[src/rtl/add_seq_pkg.sv]
// rtl/add_seq_pkg.sv - shared types and sizing helpers for the sequential adder
package add_seq_pkg;

  typedef enum logic [1:0] {
    IDLE = 2'd0,
    CALC = 2'd1,
    HOLD = 2'd2
  } add_seq_state_t;

  // Number of chunk-wide slices an operand is split into.
  function automatic int num_chunks(input int add_width, input int chunk_width);
    return add_width / chunk_width;
  endfunction

  // Operand width must split into whole chunks.
  function automatic bit widths_ok(input int add_width, input int chunk_width);
    return (chunk_width > 0) && (add_width >= chunk_width) && ((add_width % chunk_width) == 0);
  endfunction

endpackage

[src/rtl/add_seq_adder_if.sv]
// rtl/add_seq_adder_if.sv - operand/result handshake bus of the sequential adder
interface add_seq_adder_if #(
  parameter int add_width = 4
);
  logic [add_width-1:0] a;
  logic [add_width-1:0] b;
  logic                 cin;
  logic                 in_valid;
  logic                 in_ready;
  logic [add_width-1:0] sum;
  logic                 cout;
  logic                 out_valid;
  logic                 out_ready;

  modport master (
    output a, b, cin, in_valid, out_ready,
    input  in_ready, sum, cout, out_valid
  );

  modport slave (
    input  a, b, cin, in_valid, out_ready,
    output in_ready, sum, cout, out_valid
  );
endinterface

[src/rtl/add_seq_adder_chunk_cell.sv]
// rtl/add_seq_adder_chunk_cell.sv - combinational chunk-wide adder with carry in/out
module add_chunk_cell #(
  parameter int chunk_width = 1
) (
  input  logic [chunk_width-1:0] a,
  input  logic [chunk_width-1:0] b,
  input  logic                   cin,
  output logic [chunk_width-1:0] sum,
  output logic                   cout
);
  // One extra bit holds the carry out of the chunk.
  assign {cout, sum} = {1'b0, a} + {1'b0, b} + {{chunk_width{1'b0}}, cin};
endmodule

[src/rtl/add_seq_adder.sv]
// rtl/add_seq_adder.sv - multi-cycle handshaked adder, chunk_width bits per clock
module add_seq_adder
  import add_seq_pkg::*;
#(
  parameter int add_width   = 4,
  parameter int chunk_width = 1,
  parameter int count_width = 8
) (
  input  logic                   clk,
  input  logic                   rst,
  add_seq_adder_if.slave         bus,
  output logic [count_width-1:0] op_count
);

  localparam int n_chunks  = num_chunks(add_width, chunk_width);
  localparam int idx_width = (n_chunks > 1) ? $clog2(n_chunks) : 1;
  localparam logic [idx_width-1:0] last_idx = idx_width'(n_chunks - 1);

  if (!widths_ok(add_width, chunk_width)) begin : g_bad_widths
    $error("add_seq_adder: add_width must be a non-zero multiple of chunk_width");
  end

  add_seq_state_t         state;
  logic [add_width-1:0]   a_q;
  logic [add_width-1:0]   b_q;
  logic [add_width-1:0]   sum_q;
  logic [add_width-1:0]   sum_next;
  logic                   carry;
  logic [idx_width-1:0]   idx;
  logic [add_width-1:0]   sum_r;
  logic                   cout_r;
  logic                   out_valid_r;
  logic [chunk_width-1:0] cell_sum;
  logic                   cell_cout;

  // A single cell is reused every CALC cycle, fed the slice picked by idx.
  add_chunk_cell #(.chunk_width(chunk_width)) u_cell (
    .a    (a_q[int'(idx) * chunk_width +: chunk_width]),
    .b    (b_q[int'(idx) * chunk_width +: chunk_width]),
    .cin  (carry),
    .sum  (cell_sum),
    .cout (cell_cout)
  );

  // Partial sum with the current chunk merged in, so the last CALC edge can publish it directly.
  always_comb begin
    sum_next = sum_q;
    sum_next[int'(idx) * chunk_width +: chunk_width] = cell_sum;
  end

  assign bus.in_ready  = (state == IDLE) && !rst;
  assign bus.sum       = sum_r;
  assign bus.cout      = cout_r;
  assign bus.out_valid = out_valid_r;

  // Control FSM: capture operands, walk the chunks, then hold the result until taken.
  always_ff @(posedge clk) begin
    if (rst) begin
      state       <= IDLE;
      a_q         <= '0;
      b_q         <= '0;
      sum_q       <= '0;
      carry       <= 1'b0;
      idx         <= '0;
      sum_r       <= '0;
      cout_r      <= 1'b0;
      out_valid_r <= 1'b0;
      op_count    <= '0;
    end else begin
      case (state)
        IDLE: begin
          if (bus.in_valid) begin
            a_q   <= bus.a;
            b_q   <= bus.b;
            carry <= bus.cin;
            sum_q <= '0;
            idx   <= '0;
            state <= CALC;
          end
        end
        CALC: begin
          sum_q <= sum_next;
          carry <= cell_cout;
          idx   <= idx + 1'b1;
          if (idx == last_idx) begin
            sum_r       <= sum_next;
            cout_r      <= cell_cout;
            out_valid_r <= 1'b1;
            state       <= HOLD;
          end
        end
        HOLD: begin
          if (bus.out_ready) begin
            out_valid_r <= 1'b0;
            op_count    <= op_count + 1'b1;
            state       <= IDLE;
          end
        end
        default: state <= IDLE;
      endcase
    end
  end

endmodule

[src/flat_wrapper.sv]
// flat-port wrapper written by rule: the top's interface ports become plain ports
module add_seq_adder_flat import add_seq_pkg::*;
#(
  parameter int add_width   = 4,
  parameter int chunk_width = 1,
  parameter int count_width = 8
)
  (clk, rst, op_count, bus_a, bus_b, bus_cin, bus_in_valid, bus_out_ready, bus_in_ready, bus_sum, bus_cout, bus_out_valid);
  add_seq_adder_if #(.add_width(add_width)) bus_i ();
  input  logic clk;
  input  logic rst;
  output logic [count_width-1:0] op_count;
  input wire logic [$bits(bus_i.a)-1:0] bus_a;
  input wire logic [$bits(bus_i.b)-1:0] bus_b;
  input wire logic [$bits(bus_i.cin)-1:0] bus_cin;
  input wire logic [$bits(bus_i.in_valid)-1:0] bus_in_valid;
  input wire logic [$bits(bus_i.out_ready)-1:0] bus_out_ready;
  output wire logic [$bits(bus_i.in_ready)-1:0] bus_in_ready;
  output wire logic [$bits(bus_i.sum)-1:0] bus_sum;
  output wire logic [$bits(bus_i.cout)-1:0] bus_cout;
  output wire logic [$bits(bus_i.out_valid)-1:0] bus_out_valid;
  assign bus_i.a = bus_a;
  assign bus_i.b = bus_b;
  assign bus_i.cin = bus_cin;
  assign bus_i.in_valid = bus_in_valid;
  assign bus_i.out_ready = bus_out_ready;
  assign bus_in_ready = bus_i.in_ready;
  assign bus_sum = bus_i.sum;
  assign bus_cout = bus_i.cout;
  assign bus_out_valid = bus_i.out_valid;
  add_seq_adder #(.add_width(add_width), .chunk_width(chunk_width), .count_width(count_width)) u_core (.clk(clk), .rst(rst), .bus(bus_i), .op_count(op_count));
endmodule
[config.mk]
export PLATFORM = asap7
export DESIGN_NAME = add_seq_adder_flat
export DESIGN_NICKNAME = d
export VERILOG_FILES = /design/src/rtl/add_seq_pkg.sv /design/src/rtl/add_seq_adder_if.sv /design/src/rtl/add_seq_adder_chunk_cell.sv /design/src/rtl/add_seq_adder.sv /design/src/flat_wrapper.sv
export SDC_FILE = /design/constraint.sdc
export NUM_CORES = 1
export LEC_CHECK = 0
export BUFFER_PORTS_ARGS = -buffer_cell BUFx2_ASAP7_75t_R
export CELL_PAD_IN_SITES_DETAIL_PLACEMENT = 1
export CELL_PAD_IN_SITES_GLOBAL_PLACEMENT = 2
export CORE_AREA = 0.8 0.8 8.5 8.7
export CORNER = TC
export DETAILED_ROUTE_END_ITERATION = 8
export DIE_AREA = 0 0 9.3 9.5
export GPL_TIMING_DRIVEN = 0
export PLACE_DENSITY = 0.92
export REMOVE_ABC_BUFFERS = 1
export SYNTH_ARGS = -nofsm -noshare
export SYNTH_HDL_FRONTEND = slang
export SYNTH_HIERARCHICAL = 1
export SYNTH_MINIMUM_KEEP_SIZE = 0
export SYNTH_SLANG_ARGS = --single-unit
[constraint.sdc]
# times in ps, capacitances in fF
create_clock -name clk -period 722 [get_ports clk]
set_input_delay 108.3 -clock clk [delete_from_list [all_inputs] [get_ports clk]]
set_output_delay 108.3 -clock clk [all_outputs]
set_load 1 [all_outputs]
==> After elaboration in Yosys (flattened, before gate mapping) <==
Cells that the tools add are included.
Widths: inputs -> output; s select.
{ "classes": {"add_sub_neg": 4, "n_eq_ne": 6, "shifts": 2, "mux": 16, "reduce_logical": 12, "n_lt_le_gt_ge": 2} }
{ "ops": {"columns": ["op", "n"], "rows": [
  ["$add 8x1->8 const B", 1],
  ["$mux 2", 4],
  ["$pmux 4 s2", 1],
  ["$reduce_and 2->1", 4],
  ["$shiftx 4x3->1", 2],
  ["$pmux 2 s3", 1],
  ["$reduce_and 3->1", 2],
  ["$bwmux 4", 1],
  ["$eq 2x2->1 const B", 2],
  ["$mux 1", 4],
  ["$mux 4", 1],
  ["$ne 2x2->1 const B", 2],
  ["$pmux 1 s2", 2],
  ["$pmux 2 s2", 1],
  ["$reduce_bool 2->1", 2],
  ["$lt 2x3->1 const B", 1],
  ["$add 1x1->2", 1],
  ["$add 2x1->2", 1],
  ["$add 2x1->2 const B", 1],
  ["$demux 1 s2", 1],
  ["$eq 2x1->1 const B", 1],
  ["$ge 2x1->1 const B", 1],
  ["$logic_and 1x1->1", 2],
  ["$logic_not 2->1", 1],
  ["2 further kinds", 2]
]} }
{ "totals": {"wordCells": 52, "output_inout_bits": 15, "input_bits": 13, "reg_bits": 31} }

==> Logic depth before layout (Yosys ltp) <==
Gate-level depths: netlist of the first run.
{ "depth": {"ltp_word": 6, "mapped_depth": 11, "ltp_nobuf": 9} }

==> Modules after synthesis <==
The synthesis of the first run kept the hierarchy.
{ "by_module_without_submodules": {"columns": ["module", "cells_each", "instances", "seq_area_each_um2", "area_each_um2"], "rows": [
  ["add_seq_adder", 169, 1, 8.748, 21.301],
  ["add_chunk_cell", 3, 1, 0.000, 0.350]
]} }

==> Least setup slack after synthesis of the first run <==
OpenSTA, ideal clock, no wires.
{ "synth_path": {"path_kind": "register to register", "startpoint": "register u_core.idx[1]", "endpoint": "register u_core.sum_r[0] (netlist: u_core/bus.sum[0])", "synth_period_minus_slack_ps": 359.8, "path_slack_ps": 362.2, "stages_incl_launch_ff": 12, "arrival_time_ps": 339.7, "setup_time_ps": 20.1, "path_cell_list": "DFFHQNx1 BUFx2 BUFx2 NAND2x1 OA211x2 AO21x1 FAx1 INVx3 AND3x1 NOR2x1 NAND2x1 OA211x2"} }
{ "synth_between": {"word_cells_on_any_way": 12} }
{ "synth_lines": {"columns": ["item", "line", "rtl"], "rows": [
  ["start: declaration", "add_seq_adder.sv:29", "logic [idx_width-1:0] idx;"],
  ["start signal: assignment", "add_seq_adder.sv:84", "idx <= idx + 1'b1;"],
  ["$shiftx 4x3->1, on equally long branches", "add_seq_adder.sv:38, add_seq_adder.sv:39", null],
  ["$add 1x1->2 (*)", "add_seq_adder_chunk_cell.sv:12", "assign {cout, sum} = {1'b0, a} + {1'b0, b} + {{chunk_width{1'b0}}, cin};"],
  ["$add 2x1->2 (*)", "add_seq_adder_chunk_cell.sv:12", null],
  ["net u_core.cell_sum", "add_seq_adder.sv:33", "logic [chunk_width-1:0] cell_sum;"],
  ["$bwmux 4 (*)", "add_seq_adder.sv:48", "sum_next[int'(idx) * chunk_width +: chunk_width] = cell_sum;"],
  ["end signal: assignment", "add_seq_adder.sv:86", "sum_r <= sum_next;"],
  ["end: declaration", "add_seq_adder.sv:30", "logic [add_width-1:0] sum_r;"]
]} }
The timed path passes the listed nets; every way through them passes the cells marked *.
A chain may end at the register's enable or synchronous reset.

==> Worst setup path in the final report of the first run <==
{ "layout_path": {"startpoint": "register u_core.idx[0]", "endpoint": "register u_core.sum_r[0] (netlist: u_core/bus.sum[0])"} }
Same word-level chain as after synthesis.

==> flow_summary.ini, run 1 <==
[cells_and_area]
layout_common_cells = 33 x BUFx2, 30 x DFFHQNx1, 23 x INVx1
fillers = 384
nets = 209
drive_above_1_share_pct = 41.8
areaGrowthSynthToFinish_pct = 16.0
final_common_cell = BUFx2
fin_cells = 254
antenna_cells = 0

[routing]
vias_per_cell = 5.66
first_pass_iters = 3
routed_wirelength_um = 356
vias = 1438
wl_m4_um = 19
drt-m2-wl_um = 161
post_drt_wl_per_cell_um = 1.40
wl_m3_um = 156
drtIter0Drc = 13
post-route-drc-count = 0
postRouteAntennaNets = 0

[run_status]
status = finished clean

[timing]
rsz0062_at_grt = no
setup_violations = 0
fmax_mhz = 2460
tightest_slew_ps = 162
min_period_over_period_pct = 56.4
fin_crit_ps = 407
relSlewSlack_pct = 49.4
tns_ps = 0
hold_viol = 0
clock_skew_ps = 4.43
drv_slew = 0

[floorplanning]
initial_core_util_pct = 36.1
rows = 29
die-area_um2 = 88.4
top_level_ports = 28
die_y_um = 9.50
core_area_um2 = 60.0
die_x_um = 9.30

[critical_path]
required_ps = 761
worst-path-max-fanout = 13
r2r-start = u_core/idx[0]
cp-start-kind = flop
r2r_cells = 9
r2r_slack_ps = 315
critical_path_arrival_ps = 446
r2r-end = u_core/bus.sum[0]
critPathKind = flop to flop
end_kind = flop

[clock_network]
clock_sinks = 30
numCtsBuffers = 5
insertion_delay_ps = 50
cts_hold_buf = 0
h-tree-depth = 2
cts_root_buf = BUFx2
cts_tree = built
cts_resized = 0
max-clock-path-buffers = 2
path_clk_slew_ps = 30
cts_setup_buffers = 0

[grt]
grt_pass1_vias = 1487
grt_first_pass_wirelength_um = 605
grt_overflow = 0
grt_usage_pct = 5.33
grt_max_degree = 28

[placement]
port_buffers = 27
dpl.cell_count = 246
hpwl_um = 254
gp_congestion = 0.509

[worst_hold_path]
worstHoldPathCells = 3
hold_path_class = flop to flop
hold_end = u_core/op_count[6]
hp-start = u_core/op_count[6]

[yosys]
netlist_instances = 172
synth_seq_cells = 30
syn-cell-area_um2 = 21.7
yosysWarnings = 34
ys_seq_area_share_pct = 40.4
ys_types = 29
syn_avg_cell_area_um2 = 0.126

[pwr]
peakVddDrop_mv = 0.895
p_leak_nw = 22.7
powerDensity_nw_per_um2 = 4040

[run]
max_cap_violations = 0
flip-flops by register name (all words and copies together), names as in the netlist:
signal,cells
u_core/a_q,4
u_core/b_q,4
u_core/bus.cout,1
u_core/bus.out_valid,1
u_core/bus.sum,4
u_core/carry,1
u_core/idx,2
u_core/op_count,8
u_core/state,2
u_core/sum_q,3
layer usage:
metal | up-vias | share of wire, % | GRT usage, %
M3 | 44 | 44 | 9.40
M4 | 21 | 5.3 | 2.35
M5 | 2 | 5.3 | 2.34
M7 | - | 0 | 0
M1 | 620 | - | -
M2 | 751 | 45 | 12.1
M6 | 0 | 0 | 0
cell families after synthesis:
family                   after synthesis  synth area share (%)
AND/OR/NAND/NOR                       59                  25.1
AO/OA/AOI/OAI                         41                  21.0
buffers and inverters                 38                  10.3
flip-flops                            30                  40.4
adder cells (fa/ha/maj)                1                 0.943
XOR/XNOR                               3                  2.29
power breakdown:
group	internal, W	total, W	switching [W]
Sequential	0.0000512	0.0000535	0.00000225
Combinational	0.00000677	0.0000145	0.00000768
Clock	0.0000166	0.0000334	0.0000167
Total	0.0000746	0.000101	0.0000267
worst max path at each step:
| stage | endpoint | cells past startpoint | start |
|---|---|---|---|
| floorplan | u_core/sum_q[0] | 9 | u_core/idx[0] |
| global placement | u_core/sum_q[0] | 9 | u_core/idx[0] |
| detailed placement | u_core/sum_q[0] | 9 | u_core/idx[0] |
| CTS | u_core/bus.sum[0] | 9 | u_core/idx[0] |
| global route | u_core/bus.sum[0] | 9 | u_core/idx[0] |
| finish | u_core/bus.sum[0] | 9 | u_core/idx[0] |
cells in the mapped netlist:
cell type / instances / area, µm²
AND2x2: 6 / 0.525
OAI21x1: 4 / 0.467
AND3x1: 8 / 0.700
BUFx2: 8 / 0.583
BUFx3: 1 / 0.0875
AND3x2: 2 / 0.204
OA211x2: 18 / 2.10
INVx3: 2 / 0.146
OAI22x1: 1 / 0.146
AOI21x1: 5 / 0.583
NOR2x1: 3 / 0.262
OR5x1: 2 / 0.233
AO21x1: 5 / 0.437
AND4x1: 1 / 0.102
AND5x1: 1 / 0.117
OR2x4: 1 / 0.117
INVx1: 23 / 1.01
INVx2: 2 / 0.117
NAND2x1: 17 / 1.49
OR4x2: 1 / 0.117
DFFHQNx1: 30 / 8.75
FAx1: 1 / 0.204
OR3x1: 7 / 0.612
OR2x2: 5 / 0.437
XNOR2x1: 1 / 0.175
OR4x1: 5 / 0.510
XNOR2x2: 2 / 0.321
OA21x2: 8 / 0.816
BUFx6f: 2 / 0.292
metrics by stage:
step / hold WS [ps] / cell area, µm² / total power, W / worst slack [ps] / util, %
after global placement: 68.0 / 24.3 / 0.0000700 / 323 / 40.6
after CTS: 68.1 / 25.1 / 0.000102 / 315 / 41.8
final: 67.8 / 25.1 / 0.000101 / 315 / 41.8
after floorplan: 66.4 / 20.7 / 0.0000671 / 352 / -
after global routing: 68.4 / 25.1 / 0.000105 / 293 / 41.8
after detailed placement: 68.4 / 24.3 / 0.0000702 / 316 / 40.6
critical path, cell delays in order (launching register included):
cell and delay, ps:
DFFHQNx1 99, INVx1 41, OA211x2 51, AO21x1 29, FAx1 66, INVx3 22, AND3x1 29, NOR2x1 17
NAND2x1 13, OA211x2 27
cell type report:
cell class / count / area [µm²] / share of cell area (%)
Inverter: 27 / 1.27 / 5.05
Tap cell: 58 / 1.69 / 6.74
Multi-Input combinational cell: 104 / 10.7 / 42.5
Clock buffer: 8 / 0.758 / 3.02
Timing Repair Buffer: 27 / 1.97 / 7.84
Sequential cell: 30 / 8.75 / 34.8
Power figures use the tool's default switching activity.
==> inputs of run 2 (changes only) <==
--- a/config.mk
+++ b/config.mk
@@ -8,12 +8,12 @@
 export BUFFER_PORTS_ARGS = -buffer_cell BUFx2_ASAP7_75t_R
 export CELL_PAD_IN_SITES_DETAIL_PLACEMENT = 1
 export CELL_PAD_IN_SITES_GLOBAL_PLACEMENT = 2
-export CORE_AREA = 0.8 0.8 8.5 8.7
+export CORE_AREA = 0.8 0.8 9.2 9.4
 export CORNER = TC
 export DETAILED_ROUTE_END_ITERATION = 8
-export DIE_AREA = 0 0 9.3 9.5
+export DIE_AREA = 0 0 10 10.2
 export GPL_TIMING_DRIVEN = 0
-export PLACE_DENSITY = 0.92
+export PLACE_DENSITY = 0.84
 export REMOVE_ABC_BUFFERS = 1
 export SYNTH_ARGS = -nofsm -noshare
 export SYNTH_HDL_FRONTEND = slang
==> constraint.sdc (replaced) <==
# times in ps, capacitances in fF
create_clock -name clk -period 335 [get_ports clk]
set_input_delay 50.25 -clock clk [delete_from_list [all_inputs] [get_ports clk]]
set_output_delay 50.25 -clock clk [all_outputs]
set_load 1 [all_outputs]
==> flow_summary.ini, run 2 (same netlist as run 1, synthesis figures left out) <==
[critical_path]
crit_path_top_delay_cell = DFFHQNx2
end_kind = flop
worst-path-max-fanout = 8
cp-start-kind = flop
critPathKind = flop to flop
max_stage_delay_ps = 78
worstPathCellList = NAND2x1 -> OA211x2 -> AO21x1 -> FAx1 -> INVx3 -> AND3x1 -> NOR2x1 -> OAI22x1 -> AND2x2
required_ps = 373
critical_path_arrival_ps = 372
r2r_slack_ps = 0.3

[cells_and_area]
seq_area_um2 = 8.78
top_register = u_core/op_count
fillers = 428
final_common_cell = BUFx2
largest_register_ffs = 8
layout_common_cells = 34 x BUFx2, 28 x DFFHQNx1, 21 x INVx1
nets = 213
antenna_cells = 0
drive_above_1_share_pct = 44.7
areaGrowthSynthToFinish_pct = 17.2
multi_input_area_um2 = 10.7

[clock_network]
insertion_delay_ps = 49
max-clock-path-buffers = 2
path_clk_slew_ps = 28
cts_hold_buf = 0
numCtsBuffers = 5
h-tree-depth = 2
cts_tree = built
cts_root_buf = BUFx2
clock_sinks = 30

[routing]
routed_wirelength_um = 373
vias = 1477
drtIter0Drc = 23
vias_per_cell = 5.66
post-route-drc-count = 0
postRouteAntennaNets = 0
post_drt_wl_per_cell_um = 1.43
first_pass_iters = 3

[timing]
hold_viol = 0
drv_slew = 0
setup_violations = 0
rsz0062_at_grt = yes
relSlewSlack_pct = 48.8
min_period_over_period_pct = 99.9
tightest_slew_ps = 164
clock_skew_ps = 4.05
fin_crit_ps = 335
timing.hold.ws_ps = 15.9
tns_ps = 0
fmax_mhz = 2990

[pwr]
p_leak_nw = 23.0
powerDensity_nw_per_um2 = 8110
peakVddDrop_mv = 1.38

[floorplanning]
rows = 31
initial_core_util_pct = 30.9
die_x_um = 10
top_level_ports = 28
die-area_um2 = 102
core_area_um2 = 70.1
die_y_um = 10.2

[run]
max_cap_violations = 0

[worst_hold_path]
hold_path_class = primary input to flop

[grt]
grt_overflow = 0
grt_first_pass_wirelength_um = 619
grt_pass1_vias = 1510
grt_max_degree = 28
grt_usage_pct = 4.81

[placement]
gp_congestion = 0.509
port_buffers = 27
hpwl_um = 264

[run_status]
status = finished clean
run 2: layout make-up:
cell class	instances	share of cell area, %
Clock buffer	7	2.01
Inverter	27	5.11
Multi-Input combinational cell	104	42.0
Sequential cell	30	34.6
Tap cell	62	7.12
Timing Repair Buffer	31	9.13
run 2: worst max-delay path: cells and delay by family (launching register included):
family                     cells  cell delay (ps)
AOI/OAI and AO/OA              3               80
adders and majority gates      1               62
buffers and inverters          1               20
DFF                            1               78
and+or+nand+nor                4               82
run 2: path summary, 6_finish.rpt:
check,cells past startpoint,end,startpoint
worst max register to register,9,u_core/sum_q[0],u_core/idx[1]
worst min register to register,3,u_core/op_count[6],u_core/op_count[6]
worst min-delay path,2,u_core/bus.sum[3],rst
worst max-delay path,9,u_core/sum_q[0],u_core/idx[1]
run 2: metrics by stage:
step / worst slack (ps) / total power (W) / std cells / util, % / cell area, µm²
floorplan: -34.9 / 0.000145 / 161 / - / 20.7
global placement: -65.0 / 0.000151 / 250 / 34.9 / 24.5
detailed placement: -64.9 / 0.000151 / 250 / 34.9 / 24.5
CTS: -0.447 / 0.000206 / 260 / 36.1 / 25.3
global route: -13.9 / 0.000213 / 261 / 36.2 / 25.4
finish: 0.293 / 0.000206 / 261 / 36.2 / 25.4
run 2: power by group:
group	internal [W]	leakage, nW	switching (W)
sequential	0.000111	6.76	0.00000355
combinational	0.0000179	15.8	0.0000189
clock	0.0000210	0.477	0.0000337
total	0.000150	23.0	0.0000562
run 2: repair_timing:
| item | in CTS | in global routing |
|---|---|---|
| resized for setup | 3 | 1 |
| pin swaps | 2 | 2 |
| setup buffers | 3 | 1 |
| setup endpoints to repair | 7 | 2 |
run 2: metal layers:
metal,track usage [%],vias up,routed length [µm]
M1,-,627,-
M2,10.7,775,173
M3,9.19,51,167
M4,1.44,24,14
M5,2.22,0,18
M6,0,0,0
M7,0,-,0
==> inputs of run 3 (changes only) <==
--- a/config.mk
+++ b/config.mk
@@ -13,7 +13,7 @@
 export DETAILED_ROUTE_END_ITERATION = 8
 export DIE_AREA = 0 0 10 10.2
 export GPL_TIMING_DRIVEN = 0
-export PLACE_DENSITY = 0.84
+export PLACE_DENSITY_LB_ADDON = 0.08
 export REMOVE_ABC_BUFFERS = 1
 export SYNTH_ARGS = -nofsm -noshare
 export SYNTH_HDL_FRONTEND = slang
==> flow_summary.ini, run 3 (same netlist as run 1, synthesis figures left out) <==
[grt]
grt_max_degree = 28
grt_first_pass_wirelength_um = 697
grt_pass1_vias = 1562
grt_usage_pct = 5.43
grt_overflow = 0

[pwr]
powerDensity_nw_per_um2 = 8100
peakVddDrop_mv = 1.21
p_leak_nw = 23.4

[critical_path]
required_ps = 372
max_stage_delay_ps = 62
r2r_cells = 10
worstPathCellList = BUFx3 -> NAND2x1 -> OA211x2 -> AO21x1 -> FAx1 -> INVx3 -> AND3x1 -> NOR2x1 -> NAND2x1 -> OA211x2
crit_path_top_delay_cell = FAx1
worst-path-max-fanout = 4
cp-start-kind = flop
worst-path-buf-inv = 2
end_kind = flop
crit_cells = 10
r2r_slack_ps = 0.2
critical_path_arrival_ps = 372
critPathKind = flop to flop
critical_path.top_delay_family = compound AO/OA/AOI/OAI gates

[timing]
fin_crit_ps = 335
min_period_over_period_pct = 99.9
tightest_slew_ps = 169
tns_ps = 0
rsz0062_at_grt = yes
hold_viol = 0
fmax_mhz = 2990
drv_slew = 0
setup_violations = 0
clock_skew_ps = 3.70
relSlewSlack_pct = 47.1
timing.hold.ws_ps = 14.6

[floorplanning]
rows = 31
die-area_um2 = 102
top_level_ports = 28
die_x_um = 10
initial_core_util_pct = 30.9
die_y_um = 10.2
core_area_um2 = 70.1

[clock_network]
cts_tree = built
numCtsBuffers = 5
h-tree-depth = 2
insertion_delay_ps = 50
clock_sinks = 30
path_clk_slew_ps = 28
cts_root_buf = BUFx2
max-clock-path-buffers = 2

[cells_and_area]
final_common_cell = BUFx2
largest_register_ffs = 8
layout_common_cells = 34 x BUFx2, 28 x DFFHQNx1, 21 x INVx1
areaGrowthSynthToFinish_pct = 18.0
antenna_cells = 0
top_register = u_core/op_count
nets = 215
drive_above_1_share_pct = 45.3

[routing]
post-route-drc-count = 0
routed_wirelength_um = 408
first_pass_iters = 3
postRouteAntennaNets = 0
post_drt_wl_per_cell_um = 1.55
vias = 1486
vias_per_cell = 5.65
drtIter0Drc = 38

[placement]
port_buffers = 27
gp_congestion = 0.497
hpwl_um = 290

[run]
max_cap_violations = 0

[worst_hold_path]
hold_path_class = primary input to flop
worstHoldPathCells = 2

[run_status]
status = finished clean
## run 3: path summary, 6_finish.rpt
kind                            from                  to
setup / recovery       u_core/idx[1]   u_core/bus.sum[0]
hold / removal                   rst     u_core/state[0]
setup reg to reg       u_core/idx[1]   u_core/bus.sum[0]
hold reg to reg   u_core/op_count[6]  u_core/op_count[6]
## run 3: layout make-up
class                      instances  area [µm²]
fill                             449        44.5
multi-input combinational        104        10.7
sequential                        30        8.78
timing repair buffer              33        2.49
tap                               62        1.81
inverter                          27        1.30
clock buffer                       7       0.510
## run 3: worst register-to-register path, delay by kind of cell, from the launching register on
| kind | cells | stage delay (ps) |
|---|---|---|
| AND/OR/NAND/NOR | 4 | 68 |
| flip-flops | 1 | 61 |
| adder cells (fa/ha/maj) | 1 | 62 |
| AO/OA/AOI/OAI | 3 | 90 |
| buffers and inverters | 2 | 42 |
## run 3: repair_timing
item,4_1_cts,5_1_grt
pin swaps,1,1
setup buffers,6,0
gates resized for setup,3,2
hold buffers,0,0
setup endpoints to repair,7,3
## run 3: stage by stage
step	std cells	worst slack (ps)	area [µm²]	power, W	util (%)
detailed placement	250	-68.4	24.5	0.000152	34.9
global route	263	-14.8	25.6	0.000216	36.5
finish	263	0.242	25.6	0.000207	36.5
global placement	250	-67.1	24.5	0.000151	34.9
floorplan	161	-34.9	20.7	0.000145	-
CTS	263	-2.34	25.5	0.000210	36.4
## run 3: routing by layer
metal	global-route usage, %	wire [µm]	up-vias
M1	-	-	630
M2	11.3	164	781
M3	10.9	202	51
M4	2.00	23	24
M5	2.26	17	0
M6	0	0	0
M7	0	0	-
## run 3: where the power goes
part | switching [W] | leakage, nW | internal [W]
logic | 0.0000194 | 16.2 | 0.0000183
registers | 0.00000334 | 6.76 | 0.000111
clock network | 0.0000342 | 0.477 | 0.0000210
